<file path="src/rtl/alu_issue.sv">
// Operand-issue and writeback stage around the combinational alu execute unit.
// Define ALU_ISSUE_FWD_EN for operand forwarding; otherwise RAW hazards interlock.
module alu_issue #(
  parameter int unsigned XLEN  = 32,
  parameter int unsigned CNT_W = 16
) (
  input  logic             clk,
  input  logic             rst,
  input  logic             in_valid,
  output logic             in_ready,
  input  logic [3:0]       in_op,
  input  logic [4:0]       in_rs1_idx,
  input  logic [4:0]       in_rs2_idx,
  input  logic [XLEN-1:0]  in_rs1_data,
  input  logic [XLEN-1:0]  in_rs2_data,
  input  logic [XLEN-1:0]  in_imm,
  input  logic             in_use_imm,
  input  logic [4:0]       in_rd,
  input  logic             flush,
  input  logic             out_ready,
  input  logic [XLEN-1:0]  alu_result,
  output logic [XLEN-1:0]  a,
  output logic [XLEN-1:0]  b,
  output logic [3:0]       Alu_ctrl,
  output logic             ex_valid,
  output logic [4:0]       ex_rd,
  output logic             wb_we,
  output logic [4:0]       wb_rd,
  output logic [XLEN-1:0]  wb_data,
  output logic [CNT_W-1:0] stall_cnt
);

  logic [XLEN-1:0]  a_q, a_d, b_q, b_d;
  logic [3:0]       ctrl_q, ctrl_d;
  logic             ex_valid_q, ex_valid_d;
  logic [4:0]       ex_rd_q, ex_rd_d;
  logic             wb_we_q, wb_we_d;
  logic [4:0]       wb_rd_q, wb_rd_d;
  logic [XLEN-1:0]  wb_data_q, wb_data_d;
  logic [CNT_W-1:0] stall_cnt_q, stall_cnt_d;

  logic             retire, accept, interlock;
  logic [XLEN-1:0]  rs1_val, rs2_val;

  assign retire = ex_valid_q && out_ready && !flush;

`ifdef ALU_ISSUE_FWD_EN
  // Newest value wins: the retiring EX result, then the pending WB write, then the regfile.
  always_comb begin
    rs1_val = in_rs1_data;
    if (in_rs1_idx != 5'd0) begin
      if (retire && ex_rd_q == in_rs1_idx) begin
        rs1_val = alu_result;
      end else if (wb_we_q && wb_rd_q == in_rs1_idx) begin
        rs1_val = wb_data_q;
      end
    end
  end

  always_comb begin
    rs2_val = in_rs2_data;
    if (in_rs2_idx != 5'd0) begin
      if (retire && ex_rd_q == in_rs2_idx) begin
        rs2_val = alu_result;
      end else if (wb_we_q && wb_rd_q == in_rs2_idx) begin
        rs2_val = wb_data_q;
      end
    end
  end

  assign interlock = 1'b0;
`else
  logic ex_hit1, ex_hit2, wb_hit1, wb_hit2;

  assign rs1_val = in_rs1_data;
  assign rs2_val = in_rs2_data;

  // wb_we already implies wb_rd != 0, so only the EX side needs the x0 guard.
  always_comb begin
    ex_hit1   = ex_valid_q && (ex_rd_q != 5'd0) && (ex_rd_q == in_rs1_idx);
    ex_hit2   = ex_valid_q && (ex_rd_q != 5'd0) && (ex_rd_q == in_rs2_idx) && !in_use_imm;
    wb_hit1   = wb_we_q && (wb_rd_q == in_rs1_idx);
    wb_hit2   = wb_we_q && (wb_rd_q == in_rs2_idx) && !in_use_imm;
    interlock = ex_hit1 || ex_hit2 || wb_hit1 || wb_hit2;
  end
`endif

  assign in_ready = !flush && (!ex_valid_q || out_ready) && !interlock;
  assign accept   = in_valid && in_ready;

  always_comb begin
    a_d        = a_q;
    b_d        = b_q;
    ctrl_d     = ctrl_q;
    ex_rd_d    = ex_rd_q;
    ex_valid_d = ex_valid_q;
    if (flush) begin
      ex_valid_d = 1'b0;
    end else if (accept) begin
      a_d        = rs1_val;
      b_d        = in_use_imm ? in_imm : rs2_val;
      ctrl_d     = in_op;
      ex_rd_d    = in_rd;
      ex_valid_d = 1'b1;
    end else if (retire) begin
      ex_valid_d = 1'b0;
    end
  end

  always_comb begin
    wb_we_d   = retire && (ex_rd_q != 5'd0);
    wb_rd_d   = wb_rd_q;
    wb_data_d = wb_data_q;
    if (retire) begin
      wb_rd_d   = ex_rd_q;
      wb_data_d = alu_result;
    end
  end

  always_comb begin
    stall_cnt_d = stall_cnt_q;
    if (in_valid && !in_ready && stall_cnt_q != {CNT_W{1'b1}}) begin
      stall_cnt_d = stall_cnt_q + CNT_W'(1);
    end
  end

  always_ff @(posedge clk or posedge rst) begin
    if (rst) begin
      a_q         <= '0;
      b_q         <= '0;
      ctrl_q      <= 4'b0000;
      ex_valid_q  <= 1'b0;
      ex_rd_q     <= 5'd0;
      wb_we_q     <= 1'b0;
      wb_rd_q     <= 5'd0;
      wb_data_q   <= '0;
      stall_cnt_q <= '0;
    end else begin
      a_q         <= a_d;
      b_q         <= b_d;
      ctrl_q      <= ctrl_d;
      ex_valid_q  <= ex_valid_d;
      ex_rd_q     <= ex_rd_d;
      wb_we_q     <= wb_we_d;
      wb_rd_q     <= wb_rd_d;
      wb_data_q   <= wb_data_d;
      stall_cnt_q <= stall_cnt_d;
    end
  end

  assign a         = a_q;
  assign b         = b_q;
  assign Alu_ctrl  = ctrl_q;
  assign ex_valid  = ex_valid_q;
  assign ex_rd     = ex_rd_q;
  assign wb_we     = wb_we_q;
  assign wb_rd     = wb_rd_q;
  assign wb_data   = wb_data_q;
  assign stall_cnt = stall_cnt_q;

endmodule

</file>
<file path="config.mk">
export PLATFORM = ihp-sg13g2
export DESIGN_NAME = alu_issue
export DESIGN_NICKNAME = d
export VERILOG_FILES = /design/src/rtl/alu_issue.sv
export SDC_FILE = /design/constraint.sdc
export NUM_CORES = 1
export LEC_CHECK = 0
export BUFFER_PORTS_ARGS = -buffer_cell sg13g2_buf_1
export CAP_MARGIN = 20
export CORE_ASPECT_RATIO = 1.75
export CORE_MARGIN = 20
export CORE_UTILIZATION = 29
export DETAILED_ROUTE_END_ITERATION = 10
export GPL_ROUTABILITY_DRIVEN = 1
export SLEW_MARGIN = 20
export SYNTH_ARGS = -nofsm -noshare
export SYNTH_HDL_FRONTEND = slang
export SYNTH_SLANG_ARGS = --single-unit
</file>
<file path="constraint.sdc">
create_clock -name clk -period 4.2 [get_ports clk]
set_input_delay 0.84 -clock clk [delete_from_list [all_inputs] [get_ports clk]]
set_output_delay 0.84 -clock clk [all_outputs]
set_load 0.03 [all_outputs]
</file>
After elaboration in Yosys (flattened, before gate mapping)

Index checks and enable logic that the tools add are counted.

Flip-flop bits (word level): 128
Output and inout bits: 129
Logic and storage cells: 47

$add $sub $neg: 1
Equality and inequality tests: 5
Muxes and demuxes: 4
Bitwise logic cells: 1
Reduce and logical (&&, ||, !) cells: 27

Operators with widths:

| kind                                           | number |
|---|---|
| 2-to-1 mux 32 bit                              | 1 |
| == test 5 bit                                  | 4 |
| adder 16 x 1 -> 16 bit (second input constant) | 1 |
| inequality test 16 bit (second input constant) | 1 |
| logical AND 1 bit                              | 15 |
| zero test 1 bit                                | 5 |
| nonzero test 5 bit                             | 1 |
| logical OR 1 bit                               | 4 |
| 2-to-1 mux 1 bit                               | 3 |
| nonzero test 3 bit                             | 1 |
| AND reduction 2 bit                            | 1 |
| NOT 1 bit                                      | 1 |

Longest topological paths before layout

Gate-level depths: netlist of the first run.

Word-level depth: 12
Gate-level depth with buffers: 9
Gate-level depth less buffers: 6

Least setup slack after synthesis of the first run

Ideal clock, no wire load.

Path kind: input port to output port
Start point: input port in_rs2_idx[4]
End point: output port in_ready
Arrival: 1.565 ns
Required time: 3.360 ns
Slack: 1.795 ns
Stages on the path: 7
Path buffers: 2
Cell sequence: xor2_1 nor4_2 a22oi_1 o21ai_1 buf_8 buf_8 inv_1

Cells in the longest elaborated chain, start to end: 8
Elaborated cells on any way between the ends: 11
Classes of those cells: 2 x eq/ne; 9 x reduce/logical

Ends and longest elaborated chain:

| item                           | line | source |
|---|---|---|
| start: declaration             | 13   | `input logic [4:0] in_rs2_idx,` |
| == test 5 bit                  | 81   | `ex_hit2 = ex_valid_q && (ex_rd_q != 5'd0) && (ex_rd_q == in_rs2_idx) && !in_use_imm;` |
| logical AND 1 bit (2 in a row) | 81   |  |
| logical OR 1 bit (2 in a row)  | 84   | `interlock = ex_hit1 \|\| ex_hit2 \|\| wb_hit1 \|\| wb_hit2;` |
| logical OR 1 bit (*)           | 84   |  |
| zero test 1 bit (*)            | 88   | `assign in_ready = !flush && (!ex_valid_q \|\| out_ready) && !interlock;` |
| logical AND 1 bit (*)          | 88   |  |
| end: declaration               | 10   | `output logic in_ready,` |

Mark *: on every way between the ends. The rest lies on a longest branch, timed or not.

Final worst setup path of the first run

Ends and elaborated chain as after synthesis.

==> results of run 1 <==
-- worst max path at each step --
stage / startpoint / to / slack, ps / depth (start not counted)
after floorplan: rst / Alu_ctrl[0]$_DFFE_PP0P_ / 960 / 1
after global placement: in_rs2_idx[4] / in_ready / 1460 / 7
after detailed placement: in_rs2_idx[4] / in_ready / 1450 / 7
after CTS: in_rs2_idx[4] / in_ready / 1450 / 7
after global routing: in_rs2_idx[3] / in_ready / 1360 / 7
final: in_rs2_idx[4] / in_ready / 1490 / 7
-- worst max-delay path, cell delays in order --
cell     delay [ps]
buf_1            80
xor2_1          110
nor4_2          160
a22oi_1          90
o21ai_1         350
inv_1            80
buf_1           160
-- cells in the mapped netlist, types with 2 or more instances --
master    number  share of area (%)
and3_1         3               0.36
mux2_1       145                 25
nor3_1         2               0.17
nand2_1        5               0.35
o21ai_1        3               0.26
buf_16         7                3.0
xnor2_1       11                1.5
xor2_1        20                2.8
nor4_2         2               0.42
and4_1         2               0.28
buf_1          7               0.48
and2_1         5               0.43
nor2_1         4               0.28
nor4_1         2               0.21
buf_8          5                1.1
dfrbpq_1     128                 60
inv_1          6               0.31
nand3_1        6               0.52
a21o_1         3               0.36
nand2b_1       3               0.26
nand4_1        7               0.73
-- metrics by stage --
stage | std cells | util (%)
detailed placement | 692 | 35.0
finish | 741 | 39.3
global placement | 692 | 35.0
CTS | 741 | 39.3
global route | 741 | 39.3
floorplan | 386 | -
-- area by class of cell --
cell class                      count  area [um2]
Fill cell                        2153       21400
Clock buffer                       49        1500
Multi-Input combinational cell    232        3680
Timing Repair Buffer              326        2370
Inverter                            6        32.7
Sequential cell                   128        6270
-- sequential cells by signal, indices dropped and copies added, names as in the netlist --
name / flops
a: 32
b: 32
wb_data: 32
stall_cnt: 16
ex_rd: 5
wb_rd: 5
Alu_ctrl: 4
ex_valid: 1
wb_we: 1
-- cells by family (layout without fill, tap and decap cells) --
logic type	Yosys count	count (layout)	synth area share, %
xor+xnor	31	31	4.29
compound gates	9	9	1.00
simple gates	47	47	4.73
buf+inv	26	381	5.04
flops	128	128	59.8
mux	145	145	25.1
-- routing by layer --
metal   part of all wire (%)  wire [um]  vias up
Metal3                    46      11200       27
Metal5                     0          0        -
Metal4                  0.71        175        0
Metal2                    54      13200     1818
Metal1                     -          -     2192
-- report_power, final --
| group | switching (W) | internal (W) |
|---|---|---|
| clock network | 0.000446 | 0.00113 |
| registers | 0.000117 | 0.00199 |
| logic | 0.000447 | 0.000287 |
==> run summary, run 1 <==
The register bit total from synthesis came out at 128. The most common flop cell mapped by yosys is dfrbpq_1. The number of buffers created by CTS is 49.

The ratio of total power to cell area came out at 319 nW/um2. The accumulated negative setup slack is 0 ps. In this run the critical register-to-register path is captured at a[27]$_DFFE_PP0P_.

The number of nets handed over by synthesis was 539. The number of vias in the routed layout came out at 4037. In the layout the commonest cells are 326 x buf_1, 145 x mux2_1, 128 x dfrbpq_1. The largest fanout on the critical path is 6. For this configuration, the core starts out at a cell density of 29.7%. The number of DRC markers after the initial detailed-route iteration came out at 130.

Data on the critical path arrives at its endpoint at 1870 ps. The count of nets after finishing came out at 896. The total overflow reported by the global router came out at 0. The number of levels the H-tree was split into came out at 5. In this run the count of I/O pins placed on the die edge is 282.

The number of slew-limit violations in the final report was 0. The final worst setup slack came out at 1490 ps. Across every metal layer, demand over resource in global routing totals 6.18%.

The global-route track usage on Metal3 is 9.76%. For the pin with the worst max-slew slack, the measured transition is 402 ps. The post-CTS setup buffer count came out at 0. The layout cell share with drive strength beyond 1 is 7.69%. The number of nets with antenna violations after routing came out at 0. The clock latency on the worst-skew pair is 370 ps.

The Metal2 global-route usage is 15.6%. The tightest hold margin came out at 285 ps. The clock input transition at the sequential cells of the worst setup and hold paths came out at 30 ps. The required time of the worst setup path came out at 3360 ps. The most frequent standard cell in the layout excluding fill and tap cells is buf_1. The start point of the worst min-delay path is stall_cnt[3]$_DFFE_PP0P_. The path class of the tightest hold or removal check is reg -> reg.

The max-fanout violation count came out at 1. The die covers 53500 um2. For this design the static power due to leakage is 1430 nW.

The ratio of routed vias to standard cells is 5.45. The worst setup path is launched from a primary input. Counting instances, the worst hold path has a depth of 1. The worst-case IR drop observed on VDD is 1.81 mV. The sequential area share after synthesis is 59.8%.

The final clock period utilization by the worst path is 64.5%. Setup violations remaining at the end of the flow were counted as 0. The final reports fail on fanout limit.

The worst setup path is of the in -> out kind. The wire length of the first global-routing pass came out at 35700 um. The most crowded layer after global routing is Metal2. CTS placed an instance of buf_8 at the clock tree root. STA classifies the critical path endpoint as a primary output. The largest net degree at the start of global routing is 17. The mapped cell area came out at 10500 um2. The number of clock sinks came out at 128. TritonCTS built the clock tree. The overall power consumption is 0.00441 W. The relative slew slack is 84.0%. The maximum clock frequency came out at 369 MHz. The setup skew after layout is 10.0 ps. The width of the die came out at 184 um. The first detailed-routing pass ran for 4 iterations. For hold timing, the worst endpoint is stall_cnt[3]$_DFFE_PP0P_.

The number of standard cells after synthesis came out at 386. The clock passes through at most 3 buffers. The die is 291 um tall.

The number of warnings reported in the yosys synthesis log came out at 1. The number of buffers inserted by port buffering came out at 281. The length in cells of the worst reg-to-reg path came out at 8. The setup slack after placement is 1450 ps. The initialized floorplan defines 65 standard-cell rows.

The via count of the first global-routing pass is 4481. The count of cells resized by post-cts repair came out at 0. The cell area after placement is 12400 um2.

The reg-to-reg setup timing slack is 2260 ps. The minimum clock period came out at 2710 ps. The placer congestion estimate came out at 0.594. Setup repair after global routing left no endpoint under its margin.

The run finished, with violations left. The total of hold buffers inserted after clock tree synthesis is 0. The aggregate routed wire length is 24600 um.

The tap cell count came out at 0. The placeable core region came out at 35300 um2. The total half-perimeter wirelength after legalization and detailed placement is 20400 um. For this run, design rule violations remaining after detail routing come to 0. A synthesized cell averages 27.2 um2. The antenna diode instance count is 0.

In the global route stage, Metal4 resource usage came out at 0%. The final number of hold-violating endpoints is 0. The initial antenna violation count is 0.

The worst register-to-register path begins at ex_rd[4]$_DFFE_PP0P_. The area growth from synthesis to layout is 32.2%. The tool flagged a number of max-cap violations equal to 0. The area of all placed cells without fillers is 13900 um2. The count of different cell masters after synthesis came out at 31.

The mean routed wirelength per cell came out at 33.2 um.
Note: power is estimated with default switching activity, not from simulation.
==> run 2, diff against run 1 <==
==> constraint.sdc (replaced) <==
create_clock -name clk -period 2.7 [get_ports clk]
set_input_delay 0.54 -clock clk [delete_from_list [all_inputs] [get_ports clk]]
set_output_delay 0.54 -clock clk [all_outputs]
set_load 0.03 [all_outputs]
==> run 2 against run 1 <==
Against the previous run:
- the flow still finishes with violations (fanout limit)
- setup slack got worse by 950 ps
- core utilization rose by 0.077 points
- clock power rose by 55%
- critical path depth did not move
- first-iteration DRC count fell by 7.7%
- critical path type is now reg -> out
- global-route usage barely moved
- clock skew fell by 7.3 ps
- non-clock buffer count rose by 3
- cell count rose by 0.40%
- largest cell class unchanged
- sequential cell count did not move
- clock-buffer cell count did not move
==> run summary, run 2 (synthesis gave the netlist of run 1 again) <==
The count of standard-cell rows came out at 65. The max-fanout violation count is 1. The most frequent standard cell in the layout excluding fill and tap cells is buf_1. The flow ran to the end, but the final reports show violations. The placeable core region came out at 35300 um2. The tightest hold margin came out at 287 ps.

The worst setup path is captured at a primary output. The initial antenna violation count is 0. The antenna diode instance count came out at 0.

The layout cell share with drive strength beyond 1 came out at 8.06%. The worst stage delay on the critical path came out at 250 ps. The final instance count without filler cells is 744. The total of hold buffers inserted after clock tree synthesis came out at 0. In the global route stage, overall resource usage came out at 6.19%. After detailed routing, the number of remaining DRC violations is 0.

The total overflow reported by the global router is 0. The via count of the first global-routing pass came out at 4484. In the layout the commonest cells are 327 x buf_1, 145 x mux2_1, 128 x dfrbpq_1. The share of the core filled with cells came out at 39.4%. The ratio of total power to cell area is 494 nW/um2. The accumulated negative setup slack is 0 ps. Clock latency on the worst-skew pair, taken at its later pin, is 360 ps. The total half-perimeter wirelength after legalization and detailed placement is 20500 um. The pin slew with the least headroom to its limit is 243 ps. The highest-delay cell along the critical path is dfrbpq_1.

The worst hold path class is reg -> reg. The worst setup path is of the reg -> out kind. Entering global routing, the biggest net connects 17 pins. The signal on the critical path passes through xor2_1 > nor3_1 > a22oi_1 > o21ai_1 > buf_1 > inv_1 > buf_1. The relative slew slack is 90.3%. The ratio of routed vias to standard cells is 5.40.

The vertical die dimension is 291 um. The count of nets after finishing is 899. The number of levels the H-tree was split into is 5. The starting density of the core came out at 29.7%. Static timing analysis puts the maximum clock frequency at 464 MHz. Dividing the detail-routed wire length by the instance count gives 33.0 um.

The final reports fail on fanout limit. For this block, the via count after detailed routing is 4018. The minimum clock period came out at 2160 ps. The iteration count of the initial detailed-routing pass is 4.

The post-CTS setup buffer count came out at 0. The setup skew after layout came out at 2.69 ps. In this run the cell area measured after placement is 12400 um2.

The clock tree from TritonCTS is done. The clock input transition at the sequential cells of the worst setup and hold paths is 20 ps. The number of buffers created by CTS is 49. The multi-input combinational cells in the finished layout cover a total of 3680 um2.

The die is 184 um wide. The number of nets with antenna violations after routing is 0. The count of cells resized by post-cts repair came out at 0. By instance count, the cell type seen most on the critical path is buf_1. Fill cells in the final layout number 2149. The die covers 53500 um2.

Setup repair after global routing left no endpoint under its margin. The area growth from synthesis to final layout came out at 32.5%. The number of violations of the max-capacitance limit is 0. The number of buffers inserted by port buffering is 281. Routability-driven placement finished with a final weighted congestion of 0.612. The I/O pin count is 282. During tapcell insertion the tool placed 0 well taps. The maximum number of buffers from clock root to sink came out at 3.

The final number of hold-violating endpoints is 0. The number of slew-limit violations in the final report is 0. Of all nets on the critical path, the largest fanout is 7. The number of DRC markers after the initial detailed-route iteration is 120. For the worst setup path, the data arrival time is 1620 ps. The cell total after placement is 695. The maximum vdd drop came out at 4.77 mV.

The wire length of the first global-routing pass came out at 35700 um. The final clock period utilization by the worst path is 79.9%. In this run the clock root is driven by a buf_8. The required time of the worst setup path is 2160 ps. The final setup violation count is 0.

The leakage power came out at 1430 nW. STA classifies the critical path startpoint as a flip-flop. The routed design has 24600 um of wire. In the final layout, flip-flops and latches occupy 6270 um2. The finished cells cover 13900 um2. The number of clock sinks came out at 128.
==> run 2: area by class of cell <==
| class | instances | area share (%) |
|---|---|---|
| Clock buffer | 49 | 10.8 |
| Inverter | 6 | 0.248 |
| Multi-Input combinational cell | 232 | 26.5 |
| Sequential cell | 128 | 45.2 |
| Timing Repair Buffer | 329 | 17.2 |
==> run 2: path summary, 6_finish.rpt <==
check | from | slack (ps) | cells past startpoint | to
max reg2reg | ex_rd[0]$_DFFE_PP0P_ | 910 | 9 | stall_cnt[14]$_DFFE_PP0P_
min reg2reg | stall_cnt[5]$_DFFE_PP0P_ | 290 | 1 | stall_cnt[5]$_DFFE_PP0P_
max | ex_rd[0]$_DFFE_PP0P_ | 540 | 7 | in_ready
max in group asynchronous | rst | 1540 | 5 | a[2]$_DFFE_PP0P_
min | stall_cnt[5]$_DFFE_PP0P_ | 290 | 1 | stall_cnt[5]$_DFFE_PP0P_
min in group asynchronous | rst | 480 | 2 | a[0]$_DFFE_PP0P_
==> run 2: metrics by stage <==
| stage | worst slack, ps | power [W] |
|---|---|---|
| after floorplan | 831 | 0.00406 |
| after global placement | 540 | 0.00445 |
| after detailed placement | 530 | 0.00446 |
| after CTS | 473 | 0.00692 |
| after global routing | 350 | 0.00711 |
| final | 543 | 0.00686 |
==> run 2: where the power goes <==
group          switching, W  internal (W)
Combinational      0.000697      0.000448
Sequential         0.000179       0.00309
Clock              0.000686       0.00175
Total               0.00156       0.00529
==> run 2: per-layer routing <==
| metal | track usage [%] | vias up | routed length, um |
|---|---|---|---|
| Metal1 | - | 2207 | - |
| Metal2 | 15.9 | 1795 | 13400 |
| Metal3 | 9.54 | 16 | 11100 |
| Metal4 | 0 | 0 | 61 |
| Metal5 | 0 | - | 0 |
==> run 2: critical path, delay by kind of cell, from the launching register on <==
family | cells | cell delay, ps
compound gates | 2 | 340
buf+inv | 3 | 380
flops | 1 | 250
xor+xnor | 1 | 130
simple gates | 1 | 140
==> run 3, diff against run 2 <==
==> constraint.sdc (replaced) <==
create_clock -name clk -period 1.98 [get_ports clk]
set_input_delay 0.396 -clock clk [delete_from_list [all_inputs] [get_ports clk]]
set_output_delay 0.396 -clock clk [all_outputs]
set_load 0.03 [all_outputs]
==> run 3 against run 2 <==
Against the previous run:
- the run still ends with fanout limit unresolved
- die area unchanged
- critical path depth stayed put
- sequential share of layout area fell by 0.53 points
- non-clock buffer count is 5 higher
- total power increased by 37%
- register-to-register slack got worse by 590 ps
- clock power up 36%
- design area increased by 1.2%
- cell count is 0.67% higher
- core utilization increased by 0.47 points
- routed wire length grew 1.4%
- critical path type unchanged
==> run summary, run 3 (synthesis gave the netlist of run 1 again) <==
The worst setup path is launched from a flip-flop. The number of slew-limit violations in the final report came out at 0. For this design the static power due to leakage is 1430 nW.

The wire length of the first global-routing pass is 36200 um. After clock tree synthesis, the clock-pin slew on the worst setup and hold paths is 30 ps. The layout cell share with drive strength beyond 1 is 10.3%. The width of the die is 184 um. Of the available clock period, the critical path in the final layout requires 90.9%.

The number of clock sinks came out at 128. The data arrival time of the worst path is 1400 ps. The critical path in this run is classified as reg -> out. The maximum clock frequency came out at 556 MHz. Buffers inserted to repair hold after CTS numbered 0.

The mean routed wirelength per cell came out at 33.2 um. The via count of the first global-routing pass came out at 4583. Detailed placement ended at an HPWL of 20600 um. The vertical die dimension came out at 291 um.

The final setup violation count came out at 0. The clock tree from TritonCTS is done. The checks that failed: fanout limit. The required time of the worst setup path is 1580 ps. The accumulated negative setup slack came out at 0 ps.

The number of design rule violations left after detail routing came out at 0. The max-fanout violation count was 1. The clock latency on the worst-skew pair is 360 ps. The ratio of routed vias to standard cells came out at 5.32. Final hold analysis gives a worst-case slack of 223 ps.

The combined global-route utilization of all metal layers is 6.28%. The aggregate routed wire length is 24900 um. The run finished, with violations left. The library cell used most frequently in the layout, excluding fill and tap cells, is buf_1. The setup skew after layout is 3.83 ps. The pin slew with the least headroom to its limit came out at 238 ps. The finished layout holds 749 standard cells, fillers aside. The number of buffers created by CTS is 49. Of all nets on the critical path, the largest fanout is 4. The count of standard-cell rows came out at 65. The total overflow reported by the global router is 0. Across the VDD grid, the largest voltage drop is 11.5 mV. Entering global routing, the biggest net connects 17 pins. The cell total after placement is 698. The placer congestion estimate came out at 0.599.

Input and output buffers added on the ports amount to 281. The relative slew slack is 90.5%. The maximum number of buffers from clock root to sink came out at 3.

The number of violations of the max-capacitance limit is 0. 282 I/O pins were placed. The tightest min-delay check is of the in -> reg type.

The detail route stage leaves a number of antenna-violating nets equal to 0. Setup repair after global routing left no endpoint under its margin. The root buffer cell is buf_8.

The first detailed-routing pass took 4 iterations. The number of DRC markers after the initial detailed-route iteration is 101. The area growth from synthesis to final layout came out at 34.0%. The total die area is 53500 um2. The antenna diode instance count is 0. The net count of the finished layout is 904. The clock tree synthesis step divided the H-tree into 5 levels. The initial antenna violation count came to 0. The element type at the critical path end is a primary output.

The detailed router placed 3987 vias in this run. The tap cell count came out at 0. The minimum clock period is 1800 ps. In the layout the commonest cells are 315 x buf_1, 145 x mux2_1, 128 x dfrbpq_1.

The final number of hold-violating endpoints was 0. The ratio of total power to cell area is 667 nW/um2. The starting density of the core came out at 29.7%.

After floorplanning, the core was sized to cover 35300 um2.
-- run 3: cell count changes in the layout (fill, tap and decap cells not counted), sizes merged --
cell,before,now
buf,378,383
-- run 3: metal layers --
layer	routed length, um	track usage [%]
Metal4	202	0
Metal3	11200	9.65
Metal5	0	0
Metal2	13500	16.2
-- run 3: area by class of cell --
cell class                 count  area [um2]
inverter                       6        34.5
clock buffer                  49        1500
timing repair buffer         334        2560
sequential                   128        6270
multi-input combinational    232        3680
fill                        2116       21200
-- run 3: stage by stage --
step           cell area [um2]  util, %  setup slack (ps)  power, W
4_1_cts                  14000     39.8               126   0.00947
3_5_place_dp             12500     35.5              55.1   0.00610
6_report                 14000     39.8               181   0.00936
3_3_place_gp             12500     35.5               104   0.00608
5_1_grt                  14000     39.8              13.0   0.00972
2_1_floorplan            10500        -               255   0.00553
-- run 3: path summary, 6_finish.rpt --
path | cells after the start | slack, ps | end | start
min | 2 | 220 | a[11]$_DFFE_PP0P_ | in_rs1_data[11]
min in group asynchronous | 2 | 350 | stall_cnt[15]$_DFFE_PP0P_ | rst
max reg2reg | 10 | 320 | stall_cnt[14]$_DFFE_PP0P_ | wb_rd[1]$_DFFE_PP0P_
max in group asynchronous | 4 | 1120 | b[21]$_DFFE_PP0P_ | rst
min reg2reg | 1 | 290 | stall_cnt[11]$_DFFE_PP0P_ | stall_cnt[11]$_DFFE_PP0P_
max | 7 | 180 | in_ready | wb_rd[1]$_DFFE_PP0P_
-- run 3: power breakdown --
part           switching (W)  internal [W]
sequential          0.000243       0.00422
combinational       0.000952      0.000628
clock               0.000930       0.00239
total                0.00213       0.00724
-- run 3: what timing repair did --
action                                  CTS  global route
endpoints found under the hold margin     0             0
setup buffers                             2             0
endpoints found under the setup margin    1             0
gates resized for setup                   0             0
-- run 3: critical path: stages, from the launching register on --
cell,delay (ps)
dfrbpq_1,220
xor2_1,120
nor4_1,220
a221oi_1,130
o21ai_1,60
buf_2,110
inv_1,40
buf_1,140
